[src/rtl/change_dispenser.sv]
// change_dispenser
// Pays out a requested amount of change from five coin tubes. The coin is
// chosen greedily: the highest-value coin that still fits and whose tube is
// both present and not yet found jammed in this transaction.
// A tube that never acknowledges within TIMEOUT cycles is masked off for the
// rest of the transaction and selection is retried with the other tubes.
//
// Ports
//   clk         system clock, rising edge
//   reset       asynchronous, active-low reset
//   start       one-cycle pay request, honoured in IDLE only
//   amount      cents to pay (0..125), sampled with start
//   coin_avail  tube-not-empty flags {100c, 50c, 25c, 10c, 5c}
//   eject_ack   coin mechanism acknowledge
//   eject       one-hot eject request, same bit order as coin_avail
//   busy        transaction in progress
//   done        one-cycle pulse, full amount paid
//   error       one-cycle pulse, amount cannot be paid
//   remaining   cents still owed
//   coins_out   coins released this transaction, saturating at 15
//   fsm_state   current FSM state, for debug and checkers
//
// eject/eject_ack handshake: eject holds a one-hot request until eject_ack is
// sampled high (the coin is released) or TIMEOUT cycles pass without it.
// After a released coin the FSM waits in RELEASE for eject_ack to drop, so a
// single long acknowledge can never count as two coins.
module change_dispenser #(
   parameter int TIMEOUT = 15
) (
   input  logic       clk,
   input  logic       reset,
   input  logic       start,
   input  logic [6:0] amount,
   input  logic [4:0] coin_avail,
   input  logic       eject_ack,
   output logic [4:0] eject,
   output logic       busy,
   output logic       done,
   output logic       error,
   output logic [6:0] remaining,
   output logic [3:0] coins_out,
   output logic [2:0] fsm_state
);

   typedef enum logic [2:0] {
      IDLE    = 3'd0,
      SELECT  = 3'd1,
      EJECT   = 3'd2,
      RELEASE = 3'd3,
      DONE    = 3'd4,
      ERROR   = 3'd5
   } state_t;

   // The counter only has to reach TIMEOUT-1: it is cleared on entry to EJECT,
   // so the request is visible for exactly TIMEOUT cycles.
   localparam int CW = (TIMEOUT > 1) ? $clog2(TIMEOUT) : 1;
   localparam logic [CW-1:0] CNT_LAST = CW'(TIMEOUT - 1);

   state_t        state, state_n;
   logic [4:0]    eject_n;
   logic          busy_n, done_n, error_n;
   logic [6:0]    remaining_n;
   logic [3:0]    coins_n;
   logic [4:0]    mask, mask_n;
   logic [CW-1:0] cnt, cnt_n;
   logic [4:0]    avail;
   logic [4:0]    pick;
   logic          pick_found;

   function automatic logic [6:0] value_at(input int idx);
      case (idx)
         0:       value_at = 7'd5;
         1:       value_at = 7'd10;
         2:       value_at = 7'd25;
         3:       value_at = 7'd50;
         4:       value_at = 7'd100;
         default: value_at = 7'd0;
      endcase
   endfunction

   function automatic logic [6:0] value_of(input logic [4:0] onehot);
      case (onehot)
         5'b00001: value_of = 7'd5;
         5'b00010: value_of = 7'd10;
         5'b00100: value_of = 7'd25;
         5'b01000: value_of = 7'd50;
         5'b10000: value_of = 7'd100;
         default:  value_of = 7'd0;
      endcase
   endfunction

   assign avail     = coin_avail & mask;
   assign fsm_state = state;

   // Greedy pick: scan from the dollar tube down, first fit wins.
   always_comb begin
      pick       = '0;
      pick_found = 1'b0;
      for (int i = 4; i >= 0; i--) begin
         if (!pick_found && avail[i] && (value_at(i) <= remaining)) begin
            pick_found = 1'b1;
            pick[i]    = 1'b1;
         end
      end
   end

   always_comb begin
      state_n     = state;
      eject_n     = eject;
      busy_n      = busy;
      done_n      = 1'b0;
      error_n     = 1'b0;
      remaining_n = remaining;
      coins_n     = coins_out;
      mask_n      = mask;
      cnt_n       = cnt;
      case (state)
         IDLE: begin
            if (start) begin
               remaining_n = amount;
               coins_n     = '0;
               mask_n      = '1;
               busy_n      = 1'b1;
               state_n     = SELECT;
            end
         end
         SELECT: begin
            if ((remaining % 7'd5) != 7'd0) begin
               error_n = 1'b1;
               busy_n  = 1'b0;
               state_n = ERROR;
            end else if (remaining == 7'd0) begin
               done_n  = 1'b1;
               busy_n  = 1'b0;
               state_n = DONE;
            end else if (pick_found) begin
               eject_n = pick;
               cnt_n   = '0;
               state_n = EJECT;
            end else begin
               error_n = 1'b1;
               busy_n  = 1'b0;
               state_n = ERROR;
            end
         end
         EJECT: begin
            if (eject_ack) begin
               // The selected coin never exceeds remaining, so no underflow.
               remaining_n = remaining - value_of(eject);
               coins_n     = (coins_out == 4'hF) ? coins_out : coins_out + 4'd1;
               eject_n     = '0;
               state_n     = RELEASE;
            end else if (cnt == CNT_LAST) begin
               mask_n  = mask & ~eject;
               eject_n = '0;
               state_n = SELECT;
            end else begin
               cnt_n = cnt + CW'(1);
            end
         end
         RELEASE: begin
            eject_n = '0;
            if (!eject_ack) state_n = SELECT;
         end
         DONE:    state_n = IDLE;
         ERROR:   state_n = IDLE;
         default: state_n = IDLE;
      endcase
   end

   always_ff @(posedge clk or negedge reset) begin
      if (!reset) begin
         state     <= IDLE;
         eject     <= '0;
         busy      <= 1'b0;
         done      <= 1'b0;
         error     <= 1'b0;
         remaining <= '0;
         coins_out <= '0;
         mask      <= '1;
         cnt       <= '0;
      end else begin
         state     <= state_n;
         eject     <= eject_n;
         busy      <= busy_n;
         done      <= done_n;
         error     <= error_n;
         remaining <= remaining_n;
         coins_out <= coins_n;
         mask      <= mask_n;
         cnt       <= cnt_n;
      end
   end

endmodule

[config.mk]
export PLATFORM = ihp-sg13g2
export DESIGN_NAME = change_dispenser
export DESIGN_NICKNAME = d
export VERILOG_FILES = /design/src/rtl/change_dispenser.sv
export SDC_FILE = /design/constraint.sdc
export NUM_CORES = 1
export LEC_CHECK = 0
export BUFFER_PORTS_ARGS = -buffer_cell sg13g2_buf_4
export CAP_MARGIN = 20
export CORE_ASPECT_RATIO = 0.9
export CORE_UTILIZATION = 50
export DETAILED_ROUTE_END_ITERATION = 10
export PLACE_DENSITY = 0.76
export SYNTH_ARGS = -nofsm -noshare
export SYNTH_HDL_FRONTEND = slang
export SYNTH_SLANG_ARGS = --single-unit
[constraint.sdc]
create_clock -name clk -period 3.5 [get_ports clk]
set_input_delay 1.05 -clock clk [delete_from_list [all_inputs] [get_ports clk]]
set_output_delay 1.05 -clock clk [all_outputs]
set_load 0.03 [all_outputs]
[ihp-sg13g2_excerpts/config.mk]
# From ihp-sg13g2/config.mk (excerpt)
# A value set with ?= is a default, which the design's own settings replace.
export DONT_USE_CELLS += \
sg13g2_lgcp_1 \
sg13g2_sighold \
sg13g2_slgcp_1 \
sg13g2_dfrbp_2
export IO_PLACER_V ?= Metal2
export IO_PLACER_H ?= Metal3
export CORE_MARGIN ?= 17.5
export PLACE_DENSITY ?= 0.65
export MIN_ROUTING_LAYER    ?= Metal2
export MAX_ROUTING_LAYER    ?= Metal5
[ihp-sg13g2_excerpts/tech.lef]
# From ihp-sg13g2/lef/sg13g2_tech.lef (excerpt)
LAYER Metal2
  TYPE ROUTING ;
  DIRECTION VERTICAL ;
  PITCH 0.48 ;
  WIDTH 0.20 ;
END Metal2
LAYER Metal3
  TYPE ROUTING ;
  DIRECTION HORIZONTAL ;
  PITCH 0.42 ;
  WIDTH 0.20 ;
END Metal3
LAYER Metal4
  TYPE ROUTING ;
  DIRECTION VERTICAL ;
  PITCH 0.48 ;
  WIDTH 0.20 ;
END Metal4
LAYER Metal5
  TYPE ROUTING ;
  DIRECTION HORIZONTAL ;
  PITCH 0.42 ;
  WIDTH 0.20 ;
END Metal5
# From ihp-sg13g2/lef/sg13g2_stdcell.lef (excerpt)
SITE CoreSite
  CLASS CORE ;
  SIZE 0.48 BY 3.78 ;
END CoreSite
[ihp-sg13g2_excerpts/setRC.tcl]
# From ihp-sg13g2/setRC.tcl (excerpt)
# Resistance in kohm and capacitance in pF, per um of wire. Final timing uses extracted values instead.
set_layer_rc -layer Metal2 -resistance 2.53519E-03 -capacitance 1.69121E-04
set_layer_rc -layer Metal3 -resistance 1.54329E-03 -capacitance 1.82832E-04
set_layer_rc -layer Metal4 -resistance 6.31424E-04 -capacitance 1.66454E-04
set_layer_rc -layer Metal5 -resistance 6.84051E-04 -capacitance 8.57431E-05
set_wire_rc -signal -resistance 2.07259E-03 -capacitance 1.73072E-04
set_wire_rc -clock -resistance 2.48603E-03 -capacitance 1.44812E-04
[ihp-sg13g2_excerpts/cells.lib]
/* Parts of the Liberty data used for synthesis and timing (excerpt, values as in the source). It
   holds, for a selection of cell families, the type with the most instances after synthesis of the
   first run. Some cells of the worst setup path after synthesis of the first run are included. Some
   of that path's arcs have their delay table, in full. Where several tables fit an arc's edges, the
   slowest sets its delay; tables that set no delay on this path are left out. Other cells,
   attributes and tables are omitted. */
/* ihp-sg13g2/lib/sg13g2_stdcell_typ_1p20V_25C.lib */
library (sg13g2_stdcell_typ_1p20V_25C) {
  delay_model : table_lookup;
  capacitive_load_unit (1,pf);
  leakage_power_unit : "1pW";
  time_unit : "1ns";
  voltage_unit : "1V";
  nom_temperature : 25;
  nom_voltage : 1.2;
  operating_conditions (sg13g2_stdcell_typ_1p20V_25C) {
    process : 1;
    temperature : 25;
    voltage : 1.2;
  }
  lu_table_template (TIMING_DELAY_7x7ds1) {
    variable_1 : input_net_transition;
    variable_2 : total_output_net_capacitance;
  }
  cell (sg13g2_a21oi_1) {
    area : 9.072;
    cell_leakage_power : 114.477;
    pin (Y) {
      direction : "output";
      function : "!((A1*A2)+B1)";
    }
    pin (A1) {
      direction : "input";
      capacitance : 0.00301392;
      rise_capacitance : 0.00298592;
      fall_capacitance : 0.00304192;
    }
    pin (A2) {
      direction : "input";
      capacitance : 0.00304949;
      rise_capacitance : 0.00309582;
      fall_capacitance : 0.00300316;
    }
    pin (B1) {
      direction : "input";
      capacitance : 0.00287829;
      rise_capacitance : 0.0029488;
      fall_capacitance : 0.00280779;
    }
  }
  cell (sg13g2_a21oi_2) {
    area : 14.5152;
    pin (Y) {
      direction : "output";
      function : "!((A1*A2)+B1)";
      timing () {
        related_pin : "A2";
        timing_sense : negative_unate;
        timing_type : combinational;
        cell_rise (TIMING_DELAY_7x7ds1) {
          index_1 ("0.0186, 0.0966, 0.174, 0.3294, 0.6408, 1.263, 2.5074");
          index_2 ("0.001, 0.0468, 0.078, 0.1296, 0.216, 0.36, 0.6");
          values ( \
            "0.0509954, 0.185723, 0.276053, 0.425305, 0.674506, 1.09062, 1.78287", \
            "0.0785486, 0.218856, 0.309313, 0.458601, 0.708429, 1.12431, 1.81796", \
            "0.0945351, 0.246691, 0.338073, 0.487466, 0.737381, 1.15398, 1.84574", \
            "0.115043, 0.29586, 0.39299, 0.545452, 0.796008, 1.21197, 1.90491", \
            "0.139365, 0.374467, 0.487033, 0.653668, 0.913164, 1.33236, 2.02566", \
            "0.166534, 0.485578, 0.62723, 0.82579, 1.11708, 1.55978, 2.26214", \
            "0.203125, 0.633946, 0.824522, 1.08217, 1.43557, 1.9471, 2.70491" \
          );
        }
      }
    }
    pin (A1) {
      direction : "input";
      capacitance : 0.00581304;
      rise_capacitance : 0.00575811;
      fall_capacitance : 0.00586796;
    }
    pin (A2) {
      direction : "input";
      capacitance : 0.00608028;
      rise_capacitance : 0.00617136;
      fall_capacitance : 0.0059892;
    }
    pin (B1) {
      direction : "input";
      capacitance : 0.00564011;
      rise_capacitance : 0.00578165;
      fall_capacitance : 0.00549856;
    }
  }
  cell (sg13g2_dfrbpq_1) {
    area : 48.9888;
    cell_leakage_power : 510.516;
    pin (Q) {
      direction : "output";
      function : "IQ";
    }
    pin (CLK) {
      direction : "input";
      capacitance : 0.00276968;
      rise_capacitance : 0.00296935;
      fall_capacitance : 0.00253673;
    }
    pin (D) {
      direction : "input";
      capacitance : 0.00141962;
      rise_capacitance : 0.00140953;
      fall_capacitance : 0.00142972;
    }
    pin (RESET_B) {
      direction : "input";
      capacitance : 0.00508666;
      rise_capacitance : 0.00509659;
      fall_capacitance : 0.00507838;
    }
    ff (IQ,IQN) {
      clear : "RESET_B'";
      clocked_on : "CLK";
      next_state : "D";
    }
  }
  cell (sg13g2_mux2_1) {
    area : 18.144;
    pin (X) {
      direction : "output";
      function : "(!S*A0)+(S*A1)";
      timing () {
        related_pin : "S";
        timing_sense : negative_unate;
        timing_type : combinational;
        when : "(A0 * !A1)";
        cell_fall (TIMING_DELAY_7x7ds1) {
          index_1 ("0.0186, 0.0966, 0.174, 0.3294, 0.6408, 1.263, 2.5074");
          index_2 ("0.001, 0.0234, 0.039, 0.0648, 0.108, 0.18, 0.3");
          values ( \
            "0.138607, 0.204684, 0.240811, 0.299048, 0.395457, 0.555442, 0.821987", \
            "0.171992, 0.237997, 0.274246, 0.332492, 0.428918, 0.58914, 0.855724", \
            "0.193266, 0.259153, 0.295551, 0.353757, 0.450214, 0.610351, 0.876965", \
            "0.223782, 0.289763, 0.326061, 0.384371, 0.480781, 0.640974, 0.90745", \
            "0.268417, 0.334422, 0.370815, 0.429111, 0.525507, 0.685743, 0.952196", \
            "0.330238, 0.396961, 0.433315, 0.491585, 0.588106, 0.748273, 1.01484", \
            "0.412935, 0.481315, 0.517845, 0.576458, 0.672935, 0.833431, 1.0999" \
          );
        }
      }
    }
    pin (A0) {
      direction : "input";
      capacitance : 0.00278055;
      rise_capacitance : 0.00282301;
      fall_capacitance : 0.00273808;
    }
    pin (A1) {
      direction : "input";
      capacitance : 0.00288461;
      rise_capacitance : 0.0029269;
      fall_capacitance : 0.00284232;
    }
    pin (S) {
      direction : "input";
      capacitance : 0.00505031;
      rise_capacitance : 0.00509659;
      fall_capacitance : 0.00500403;
    }
  }
  cell (sg13g2_nand2_1) {
    area : 7.2576;
    cell_leakage_power : 81.2456;
    pin (Y) {
      direction : "output";
      function : "!(A*B)";
    }
    pin (A) {
      direction : "input";
      capacitance : 0.00288593;
      rise_capacitance : 0.00292764;
      fall_capacitance : 0.00284422;
    }
    pin (B) {
      direction : "input";
      capacitance : 0.00297812;
      rise_capacitance : 0.00309603;
      fall_capacitance : 0.0028602;
    }
  }
  cell (sg13g2_o21ai_1) {
    area : 9.072;
    cell_leakage_power : 126.64;
    pin (Y) {
      direction : "output";
      function : "!((A1+A2)*B1)";
    }
    pin (A1) {
      direction : "input";
      capacitance : 0.00337155;
      rise_capacitance : 0.00346418;
      fall_capacitance : 0.00327892;
    }
    pin (A2) {
      direction : "input";
      capacitance : 0.0033406;
      rise_capacitance : 0.00352754;
      fall_capacitance : 0.00315366;
    }
    pin (B1) {
      direction : "input";
      capacitance : 0.00320963;
      rise_capacitance : 0.00329962;
      fall_capacitance : 0.00311964;
    }
  }
}
-- Cells and area after synthesis of the first run, for the excerpt's cell types
- instances and area (library cell ; number ; total area (µm²)):
    o21ai_1 ; 38 ; 344.7
    dfrbpq_1 ; 31 ; 1518.7
    nand2_1 ; 25 ; 181.4
    a21oi_1 ; 24 ; 217.7
    mux2_1 ; 4 ; 72.6
    a21oi_2 ; 2 ; 29.0
    types not in the excerpt (31) ; 182 ; 1922.9
    all cells ; 306 ; 4287.0

-- Slew, load and delay along the worst setup path after synthesis of the first run
Ideal clock, no wire load.
- kind: input port to flip-flop
- input arrival: 1.0500 ns
- arc by arc (library cell ; arc ; edges ; slew at the input (ns) ; load (pF) ; arc delay (ns) ; arrival at the output (ns)):
    nand2_1 ; B to Y ; rise to fall ; 0.0000 ; 0.0024 ; 0.0349 ; 1.0849
    or4_1 ; C to X ; fall to fall ; 0.0370 ; 0.0115 ; 0.2128 ; 1.2977
    nand4_1 ; B to Y ; fall to rise ; 0.0691 ; 0.0061 ; 0.0664 ; 1.3641
    nand3_1 ; B to Y ; rise to fall ; 0.0619 ; 0.0036 ; 0.0837 ; 1.4478
    buf_4 ; A to X ; fall to fall ; 0.0837 ; 0.0280 ; 0.1126 ; 1.5604
    a21oi_2 ; A2 to Y ; fall to rise ; 0.0379 ; 0.0157 ; 0.1014 ; 1.6618
    mux2_1 ; S to X ; rise to fall ; 0.0961 ; 0.0014 ; 0.1731 ; 1.8349
- arrival: 1.8349 ns
- data required time: 3.3783 ns
- path slack: 1.5434 ns

==> results of run 1 <==
[power by group through the flow]
| stage | combinational (mW) | clock (mW) | sequential, mW |
|---|---|---|---|
| detailed placement | 0.979 | 0 | 0.744 |
| floorplan | 0.677 | 0 | 0.796 |
| CTS | 0.986 | 0.184 | 0.740 |
| finish | 0.991 | 0.182 | 0.739 |
| global placement | 0.964 | 0 | 0.743 |
| global route | 1.09 | 0.200 | 0.754 |
[synthesized netlist by cell type (all sizes together)]
master	count	area share
a21o	8	0.024
a21oi	26	0.058
a221oi	8	0.027
a22oi	10	0.025
and2	8	0.017
and3	6	0.018
and4	2	0.0068
buf	17	0.060
dfrbpq	31	0.35
inv	22	0.028
mux2	5	0.022
nand2	25	0.042
nand2b	7	0.015
nand3	11	0.023
nand3b	2	0.0059
nand4	5	0.013
nor2	24	0.041
nor2b	10	0.022
nor3	11	0.025
nor4	7	0.023
o21ai	38	0.080
or2	4	0.0085
or3	6	0.018
or4	4	0.014
xnor2	8	0.027
xor2	1	0.0034
[layer usage]
metal,vias up,part of all wire,track usage
Metal4,3,0.050,0.00113
Metal3,99,0.46,0.125
Metal1,1227,-,-
Metal5,-,0.0027,0
Metal2,1101,0.49,0.187
[layout make-up]
class	instances	share of cell area
Clock buffer	9	0.0267
Clock inverter	1	0.00111
Timing Repair Buffer	64	0.150
Multi-Input combinational cell	236	0.488
Sequential cell	31	0.310
Inverter	22	0.0244
[metrics by stage]
step                cells  instance area [um2]   util  setup WS, ps
global placement      353                 4760  0.591          1290
detailed placement    353                 4760  0.591          1240
global route          363                 4900  0.608          1340
finish                363                 4900  0.608          1450
CTS                   363                 4900  0.608          1470
floorplan             306                 4290      -          1540
[state kept, by name, indices dropped and copies added (netlist names)]
name / count
done: 1
remaining: 7
cnt: 4
eject: 5
error: 1
busy: 1
coins_out: 4
fsm_state: 3
mask: 5
[kinds of logic after synthesis]
group	after synthesis	share of synthesized area
muxes	5	0.0216
buffers and inverters	39	0.0876
AOI/OAI and AO/OA	90	0.214
DFF	31	0.354
xor gates and xnor gates	9	0.0305
and+or+nand+nor	132	0.292
[how the worst min path moves through the flow]
stage | slack, ps | from | depth (start not counted) | to
floorplan | 260 | mask[2] | 2 | mask[2]
global placement | 270 | mask[1] | 2 | mask[1]
detailed placement | 270 | mask[2] | 2 | mask[2]
CTS | 280 | mask[2] | 2 | mask[2]
global route | 290 | mask[2] | 2 | mask[2]
finish | 280 | mask[2] | 2 | mask[2]
[critical path: stages]
cell and delay [ps]:
buf_4 70, nand2b_1 90, a21oi_1 110, o21ai_1 90, nand4_1 60, nand3_1 290
a21oi_2 200, mux2_1 190
==> key figures, run 1 <==
Cells and area
  – Reg area: approximately 1500 um2
  – Area growth syn-to-layout: 14.3%
  – Commonest non-fill, non-tap cell in the layout: buf_4
  – Fillers: ~460
  – Antenna diode count: 0
  – Fraction of layout cells with a size suffix above 1: 0.152
  – Footprint of the multi-input gates: ~2400 um2
  – Commonest cells after routing, fill and taps aside: 46 x buf_4, 38 x o21ai_1, 31 x dfrbpq_1
  – Final net count: 380

CTS
  – Clk root buf: buf_4
  – CTS Hold Buffers Added: 0
  – TritonCTS Buffers: 9
  – Clk buf depth: 2
  – Latest clock arrival within the worst-skew pair: 230 ps
  – # H-tree levels: 3
  – Post-CTS setup buffer count: 0
  – Sinks on Clock Net: 31
  – CTS resizes: 0
  – TritonCTS clock tree: done
  – Clock transition at path regs: 40 ps

Timing
  – Max-fanout violation count: 0
  – RSZ-0062 raised after global routing: false
  – Clk_skew: roughly 8.7 ps
  – Hold_ws: between 200 and 300 ps
  – Clock period minus worst slack: 2050 ps
  – Slew Viols, Final: 0
  – Least-Margin Pin Slew: roughly 330 ps
  – Fin Setup TNS: 0 ps
  – Fmax achieved: roughly 0.49 GHz
  – Max transition margin: 0.869
  – Final Hold Fails: 0
  – Final setup vio count: 0
  – Post-route clock period utilization: 0.585

Detailed routing
  – Via density: 6.69
  – WL per Instance: 24.5 um
  – DR pass1 iterations: 4
  – Metal4 WL: roughly 450 um
  – Iteration-0 DRC Markers: 152
  – Routed Metal2 length: ~4300 um
  – WL Metal3: 4090 um
  – # DRC: 0
  – Final ANT Viol Nets: 0
  – Vias: roughly 2400
  – Final WL: slightly below 9000 um

Power and ir drop
  – Power Dens Cells: just under 400 nW/um2
  – Sequential Power Share: 0.387
  – Peak VDD IR: ~3 mV
  – Leakage power: between 200 and 250 nW
  – Total Power: 1.91 mW
  – Psw: between 700 and 800 uW
  – Net switching share of the total power: 0.402
  – Cell internal pwr: approximately 1.1 mW
  – Combinational share of power: 0.518
  – Clk pwr share: 0.095

Setup path
  – Reg2reg end: eject[0]
  – Slack of the worst reg-to-reg path: roughly 1500 ps
  – R2R cell count: 10
  – Crit end category: register
  – Max FO, Critical Path: 8
  – Critical R2R Launch: remaining[4]
  – Worst Setup EP: eject[0]
  – Crit path from: coin_avail[1]
  – CP Class: input pin to register
  – Setup crit start kind: input pin
  – CP Data Required Time: 3610 ps
  – Critical Path AT: 2160 ps

Placement
  – DP HPWL: between 7000 and 8000 um
  – PortBufs: 37
  – GP Congestion: ~0.47

Die
  – Core outline area: about 8100 um2
  – Die Span X: about 130 um
  – Rows: 22
  – Die H: ~120 um
  – Initial core utilization: 0.532
  – N_taps: 0
  – Die area: between 15000 and 20000 um2
  – Ports: 38

Worst hold path
  – Worst Hold Class: register to register

Synthesis
  – Library cells used by synthesis: 37
  – Synth warn: 1
  – Post-Syn Area per Cell: ~14 um2
  – Synth Cell Area: between 4000 and 5000 um2
  – Mapped Nets: 322
  – Post-synthesis sequential area ratio: 0.354
  – Post-synthesis instance total: roughly 310
  – Post-synthesis register bit count: 31

Run
  – Max-Cap Viols: 0

GRT
  – Gr ovfl total: 0
  – Number of global-route vias before repair: roughly 2300
  – First-pass GRT wire length: 14300 um
  – Largest net degree at the start of global routing: 9
  – Initial antenna violation count: 0
  – GRT Overall Usage: 0.0766

Outcome
  – Status: completed
(Power assumes the default switching activity.)
==> inputs of run 2 (changes only) <==
- clock period: 3.5 -> 1.9 ns (I/O delays scaled with it)
==> run 2 against run 1 <==
  * First-iteration DRC count is 9.2% higher
  * Critical path depth rose by 2
  * Wire length increased by 2.1%
  * Register-to-register slack got worse by 1400 ps
  * Worst setup slack worse by 1400 ps
  * Cell area is 1.3% higher
  * Sequential cell count unchanged
  * Sequential power rose by 87%
  * Sequential share of layout area decreased by 0.40 points
  * Clock skew down 3.7 ps
  * Via count down 2.0%
  * Critical path type is now register to register
  * Largest cell class unchanged
==> key figures, run 2 (synthesized netlist as in run 1, its figures left out) <==
Outcome
  – Status: completed (unchanged)

CTS
  – Sinks on Clock Net: 31 (unchanged)
  – Clk root buf: buf_4 (unchanged)
  – Clock transition at path regs: 40 ps (about the same)
  – # H-tree levels: 3 (unchanged)
  – TritonCTS clock tree: done (unchanged)
  – Clk buf depth: 2 (unchanged)
  – TritonCTS Buffers: 9 (unchanged)
  – Latest clock arrival within the worst-skew pair: 220 ps (was 230 ps)

Power and ir drop
  – Power Dens Cells: 718 nW/um2 (was 390 nW/um2)
  – Clk pwr share: 0.091 (was 0.095)
  – Net switching share of the total power: 0.400 (was 0.402)
  – Peak VDD IR: 5.44 mV (was 3.01 mV)
  – Psw: 1.43 mW (was 769 uW)
  – Total Power: 3.57 mW (was 1.91 mW)
  – Combinational share of power: 0.523 (was 0.518)
  – Sequential Power Share: 0.386 (was 0.387)
  – Leakage power: 217 nW (was 221 nW)
  – Cell internal pwr: 2.14 mW (was 1.14 mW)

GRT
  – First-pass GRT wire length: 14700 um (was 14300 um)
  – Gr ovfl total: 0 (unchanged)
  – Number of global-route vias before repair: 2396 (was 2325)
  – GRT Overall Usage: 0.0783 (was 0.0766)
  – Largest net degree at the start of global routing: 9 (unchanged)
  – Initial antenna violation count: 0 (unchanged)

Timing
  – Clock period minus worst slack: between 1500 and 2000 ps
  – Hold_ws: 284 ps (was 282 ps)
  – Fmax achieved: 0.553 GHz
  – Max-fanout violation count: 0 (unchanged)
  – Post-route clock period utilization: 0.952
  – RSZ-0062 raised after global routing: true (was false)
  – Clk_skew: 4.97 ps (was 8.69 ps)
  – Slew Viols, Final: 0 (unchanged)
  – Max transition margin: 0.872 (was 0.869)
  – Least-Margin Pin Slew: 320 ps (was 327 ps)
  – Setup ws final: 90.9 ps (was 1450 ps)
  – Final setup vio count: 0 (unchanged)
  – Fin Setup TNS: 0 ps (unchanged)
  – Final Hold Fails: 0 (unchanged)

Placement
  – GP Congestion: 0.473 (was 0.468)
  – PortBufs: 37 (unchanged)
  – DP HPWL: 7270 um (was 7060 um)
  – Dpl cell area: 4800 um2 (was 4760 um2)
  – Dpl ws: 90.6 ps (was 1240 ps)
  – Placed Cells incl. Taps: 357 (was 353)

Cells and area
  – Antenna diode count: 0 (unchanged)
  – Fillers: 460 (was 463)
  – Post-route cell area: 4960 um2 (was 4900 um2)
  – Footprint of the multi-input gates: 2400 um2 (was 2390 um2)
  – Non-Filler Instances: 370 (was 363)
  – Area growth syn-to-layout: 15.8% (was 14.3%)
  – Fraction of layout cells with a size suffix above 1: 0.162 (was 0.152)
  – Commonest cells after routing, fill and taps aside: 46 x buf_4, 38 x o21ai_1, 31 x dfrbpq_1, 31 x buf_1, 25 x nand2_1 (was 46 x buf_4, 38 x o21ai_1, 31 x dfrbpq_1)
  – Reg area: 1520 um2 (unchanged)
  – Largest Register: remaining (unchanged)
  – Final Util: 0.616 (was 0.608)
  – Final net count: 387 (was 380)
  – Max reg flops: 7 (unchanged)
  – Commonest non-fill, non-tap cell in the layout: buf_4 (unchanged)
  – Largest registers: remaining (7), eject (5), mask (5) (unchanged)

Detailed routing
  – WL per Instance: 24.5 um (about the same)
  – DR pass1 iterations: 4 (unchanged)
  – Iteration-0 DRC Markers: 166 (was 152)
  – Final ANT Viol Nets: 0 (unchanged)
  – Via density: 6.44 (was 6.69)
  – Final WL: 9070 um (was 8880 um)
  – Vias: 2382 (was 2430)
  – # DRC: 0 (unchanged)

Die
  – Rows: 22 (unchanged)
  – Ports: 38 (unchanged)
  – Core outline area: 8060 um2 (unchanged)
  – N_taps: 0 (unchanged)
  – Die H: 123 um (unchanged)
  – Die Span X: 133 um (unchanged)
  – Die area: 16300 um2 (unchanged)
  – Initial core utilization: 0.532 (unchanged)

Setup path
  – Crit path largest cell delay: 240 ps (was 290 ps)
  – Setup crit start kind: register (was input pin)
  – CP top delay family: compound AO/OA/AOI/OAI gates (was simple AND/OR/NAND/NOR gates)
  – Crit path buf inv count: 2 (was 1)
  – Cell Chain, Critical Path: buf_2, nor2_1, a21o_1, a22oi_1, or2_1, a221oi_1, nand3_1, buf_1, a21oi_2, mux2_1 (was buf_4, nand2b_1, a21oi_1, o21ai_1, nand4_1, nand3_1, a21oi_2, mux2_1)
  – Crit path max-delay cell type: dfrbpq_1 (was nand3_1)
  – Max FO, Critical Path: 8 (unchanged)
  – CP Data Required Time: 2000 ps (was 3610 ps)
  – Crit end category: register (unchanged)
  – Critical Path AT: 1910 ps (was 2160 ps)
  – CP Class: register to register (was input pin to register)

Worst hold path
  – Worst Hold Class: register to register (unchanged)

Run
  – Max-Cap Viols: 0 (unchanged)
## run 2: path summary, 6_finish.rpt
kind | slack (ps) | to | cells past startpoint | start
max | 90 | eject[0] | 10 | remaining[5]
max in group asynchronous | 1030 | remaining[1] | 2 | reset
max reg2reg | 90 | eject[0] | 10 | remaining[5]
min | 280 | mask[2] | 2 | mask[2]
min reg2reg | 280 | mask[2] | 2 | mask[2]
min in group asynchronous | 550 | cnt[1] | 1 | reset
## run 2: timing repair
item | in CTS | in global routing
hold endpoints to repair | 0 | 0
gates resized for setup | 0 | 2
endpoints found under the setup margin | 0 | 5
hold buffers | 0 | 0
setup buffers | 0 | 3
## run 2: layout make-up
class,count,area share
clock buffers,9,0.0263
clock inverters,1,0.00110
inverters,22,0.0241
multi-input cells,236,0.484
flip-flops and latches,31,0.306
repair buffers,71,0.159
## run 2: worst reg2reg max path: cells and delay by family, from the launching register on
| family | cells | stage delay [ps] |
|---|---|---|
| buffers and inverters | 2 | 310 |
| and+or+nand+nor | 3 | 390 |
| muxes | 1 | 190 |
| DFF | 1 | 240 |
| AOI/OAI and AO/OA | 4 | 590 |
## run 2: power groups by stage
stage	Clock, mW	Combinational, mW	Sequential (mW)
finish	0.325	1.86	1.38
global route	0.361	2.05	1.41
CTS	0.332	1.82	1.38
detailed placement	0	1.81	1.39
global placement	0	1.79	1.37
floorplan	0	1.25	1.47
## run 2: metal layers
metal	track usage	wire [um]	up-vias	share of wire
Metal1	-	-	1247	-
Metal2	0.195	4620	1083	0.51
Metal3	0.126	4130	49	0.46
Metal4	0	291	3	0.032
Metal5	0	20	-	0.0022
==> inputs of run 3 (changes only) <==
- CORE_UTILIZATION: 50 -> 42
- PLACE_DENSITY: 0.76 -> 0.66
==> run 3 against run 2 <==
  * Cell area is 0.48% lower
  * Hold slack better by 4.6 ps
  * Via count is 0.67% higher
  * Sequential power hardly changed
  * Fmax is 3.2% higher
  * Non-clock buffer count is 2 lower
  * First-iteration DRC count is 20% lower
  * Sequential share of layout area is 0.15 points higher
  * Wire length is 2.8% higher
  * Power is 0.54% lower
  * Die area is 14% higher
  * Clock skew hardly changed
==> key figures, run 3 (synthesized netlist as in run 1, its figures left out) <==
CTS
  – Clock transition at path regs: 40 ps (about the same)
  – Latest clock arrival within the worst-skew pair: 220 ps (about the same)
  – TritonCTS clock tree: done (unchanged)
  – # H-tree levels: 3 (unchanged)
  – Post-CTS setup buffer count: 0 (unchanged)
  – Sinks on Clock Net: 31 (unchanged)
  – Clk root buf: buf_4 (unchanged)
  – Clk buf depth: 2 (unchanged)
  – CTS Hold Buffers Added: 0 (unchanged)
  – CTS resizes: 0 (unchanged)
  – TritonCTS Buffers: 9 (unchanged)

Die
  – Die H: 131 um (was 123 um)
  – Ports: 38 (unchanged)
  – Core outline area: 9620 um2 (was 8060 um2)
  – Rows: 24 (was 22)
  – Die Span X: 142 um (was 133 um)
  – Die area: 18500 um2 (was 16300 um2)
  – Initial core utilization: 0.446 (was 0.532)
  – N_taps: 0 (unchanged)

Detailed routing
  – WL per Instance: 25.3 um (was 24.5 um)
  – Via density: 6.52 (was 6.44)
  – # DRC: 0 (unchanged)
  – Iteration-0 DRC Markers: 132 (was 166)
  – Final ANT Viol Nets: 0 (unchanged)
  – Vias: 2398 (was 2382)
  – Final WL: 9320 um (was 9070 um)
  – DR pass1 iterations: 4 (unchanged)

GRT
  – Gr ovfl total: 0 (unchanged)
  – Largest net degree at the start of global routing: 9 (unchanged)
  – Number of global-route vias before repair: 2364 (was 2396)
  – Initial antenna violation count: 0 (unchanged)
  – GRT Overall Usage: 0.0708 (was 0.0783)
  – First-pass GRT wire length: 15000 um (was 14700 um)

Timing
  – Hold_ws: 289 ps (was 284 ps)
  – Clock period minus worst slack: 1750 ps (was 1810 ps)
  – RSZ-0062 raised after global routing: false (was true)
  – Max-fanout violation count: 0 (unchanged)
  – Fin Setup TNS: 0 ps (unchanged)
  – Fmax achieved: 0.571 GHz (was 0.553 GHz)
  – Least-Margin Pin Slew: 278 ps (was 320 ps)
  – Final Hold Fails: 0 (unchanged)
  – Final setup vio count: 0 (unchanged)
  – Post-route clock period utilization: 0.922 (was 0.952)
  – Clk_skew: 4.54 ps (was 4.97 ps)
  – Slew Viols, Final: 0 (unchanged)
  – Max transition margin: 0.889 (was 0.872)

Cells and area
  – Fraction of layout cells with a size suffix above 1: 0.155 (was 0.162)
  – Commonest cells after routing, fill and taps aside: 46 x buf_4, 38 x o21ai_1, 31 x dfrbpq_1 (was 46 x buf_4, 38 x o21ai_1, 31 x dfrbpq_1, 31 x buf_1, 25 x nand2_1)
  – Reg area: 1520 um2 (unchanged)
  – Area growth syn-to-layout: 15.2% (was 15.8%)
  – Antenna diode count: 0 (unchanged)
  – Final net count: 385 (was 387)
  – Max reg flops: 7 (unchanged)
  – Largest Register: remaining (unchanged)
  – Final Util: 0.513 (was 0.616)
  – Commonest non-fill, non-tap cell in the layout: buf_4 (unchanged)
  – Fillers: 609 (was 460)
  – Footprint of the multi-input gates: 2390 um2 (was 2400 um2)
  – Largest registers: remaining (7), eject (5), mask (5) (unchanged)

Power and ir drop
  – Peak VDD IR: 8.13 mV (was 5.44 mV)
  – Power Dens Cells: 718 nW/um2 (about the same)
  – Leakage power: 309 nW (was 217 nW)

Setup path
  – CP Class: register to register (unchanged)
  – CP Data Required Time: 1990 ps (was 2000 ps)
  – Most common cell type on the critical path: buf_1
  – Crit path largest cell delay: 250 ps (was 240 ps)
  – Critical Path AT: 1850 ps (was 1910 ps)
  – Setup crit start kind: register (unchanged)
  – Crit end category: register (unchanged)
  – Cell Chain, Critical Path: nor2b_1, buf_1, a21o_1, a22oi_1, or2_1, a221oi_1, nand3_1, buf_1, or4_1, o21ai_1 (was buf_2, nor2_1, a21o_1, a22oi_1, or2_1, a221oi_1, nand3_1, buf_1, a21oi_2, mux2_1)
  – Crit path max-delay cell type: dfrbpq_1 (unchanged)
  – Max FO, Critical Path: 7 (was 8)

Outcome
  – Status: completed (unchanged)

Run
  – Max-Cap Viols: 0 (unchanged)

Placement
  – GP Congestion: 0.515 (was 0.473)
  – DP HPWL: 7500 um (was 7270 um)
  – PortBufs: 37 (unchanged)

Worst hold path
  – Worst Hold Class: register to register (unchanged)
[run 3: changes by cell type in the layout (fill, tap and decap cells not counted)]
cell	delta
buf_1	-1
buf_2	-1
nor2b_1	+2
nor2b_2	-2
[run 3: where the power goes]
part	switching, mW	internal, mW
clock network	0.156	0.174
logic	1.08	0.745
registers	0.185	1.20
total	1.42	2.12
[run 3: final timing paths]
| path | from | to | slack [ps] | cells past startpoint |
|---|---|---|---|---|
| worst max-delay path | remaining[6] | eject[2] | 150 | 10 |
| worst min-delay path | mask[1] | mask[1] | 290 | 2 |
| worst max register to register | remaining[6] | eject[2] | 150 | 10 |
| worst min register to register | mask[1] | mask[1] | 290 | 2 |
| max in group asynchronous | reset | eject[0] | 1020 | 2 |
| min in group asynchronous | reset | fsm_state[0] | 560 | 1 |
[run 3: layer usage]
layer	GRT usage	wire length, um	vias up
Metal5	0	19	-
Metal4	0	344	2
Metal3	0.116	4310	67
Metal2	0.173	4640	1096
Metal1	-	-	1233
[run 3: cell type report]
class / count / share of cell area
repair buffers: 69 / 0.156
clock inverters: 1 / 0.00110
inverters: 22 / 0.0242
flip-flops and latches: 31 / 0.307
multi-input cells: 236 / 0.484
clock buffers: 9 / 0.0264
[run 3: critical path, delay by kind of cell, from the launching register on]
family	cells	cell delay, ps
AO/OA/AOI/OAI	4	410
buffers and inverters	2	280
flip-flops	1	250
AND/OR/NAND/NOR	4	690
[run 3: through the flow]
step / instance area, um2 / total power [mW] / setup slack (ps) / instances
final: 4940 / 3.55 / 148 / 368
after global placement: 4800 / 3.19 / 247 / 358
after detailed placement: 4800 / 3.21 / 201 / 358
after global routing: 4940 / 3.81 / 36.7 / 368
after floorplan: 4290 / 2.71 / 282 / 306
after CTS: 4940 / 3.55 / 180 / 368
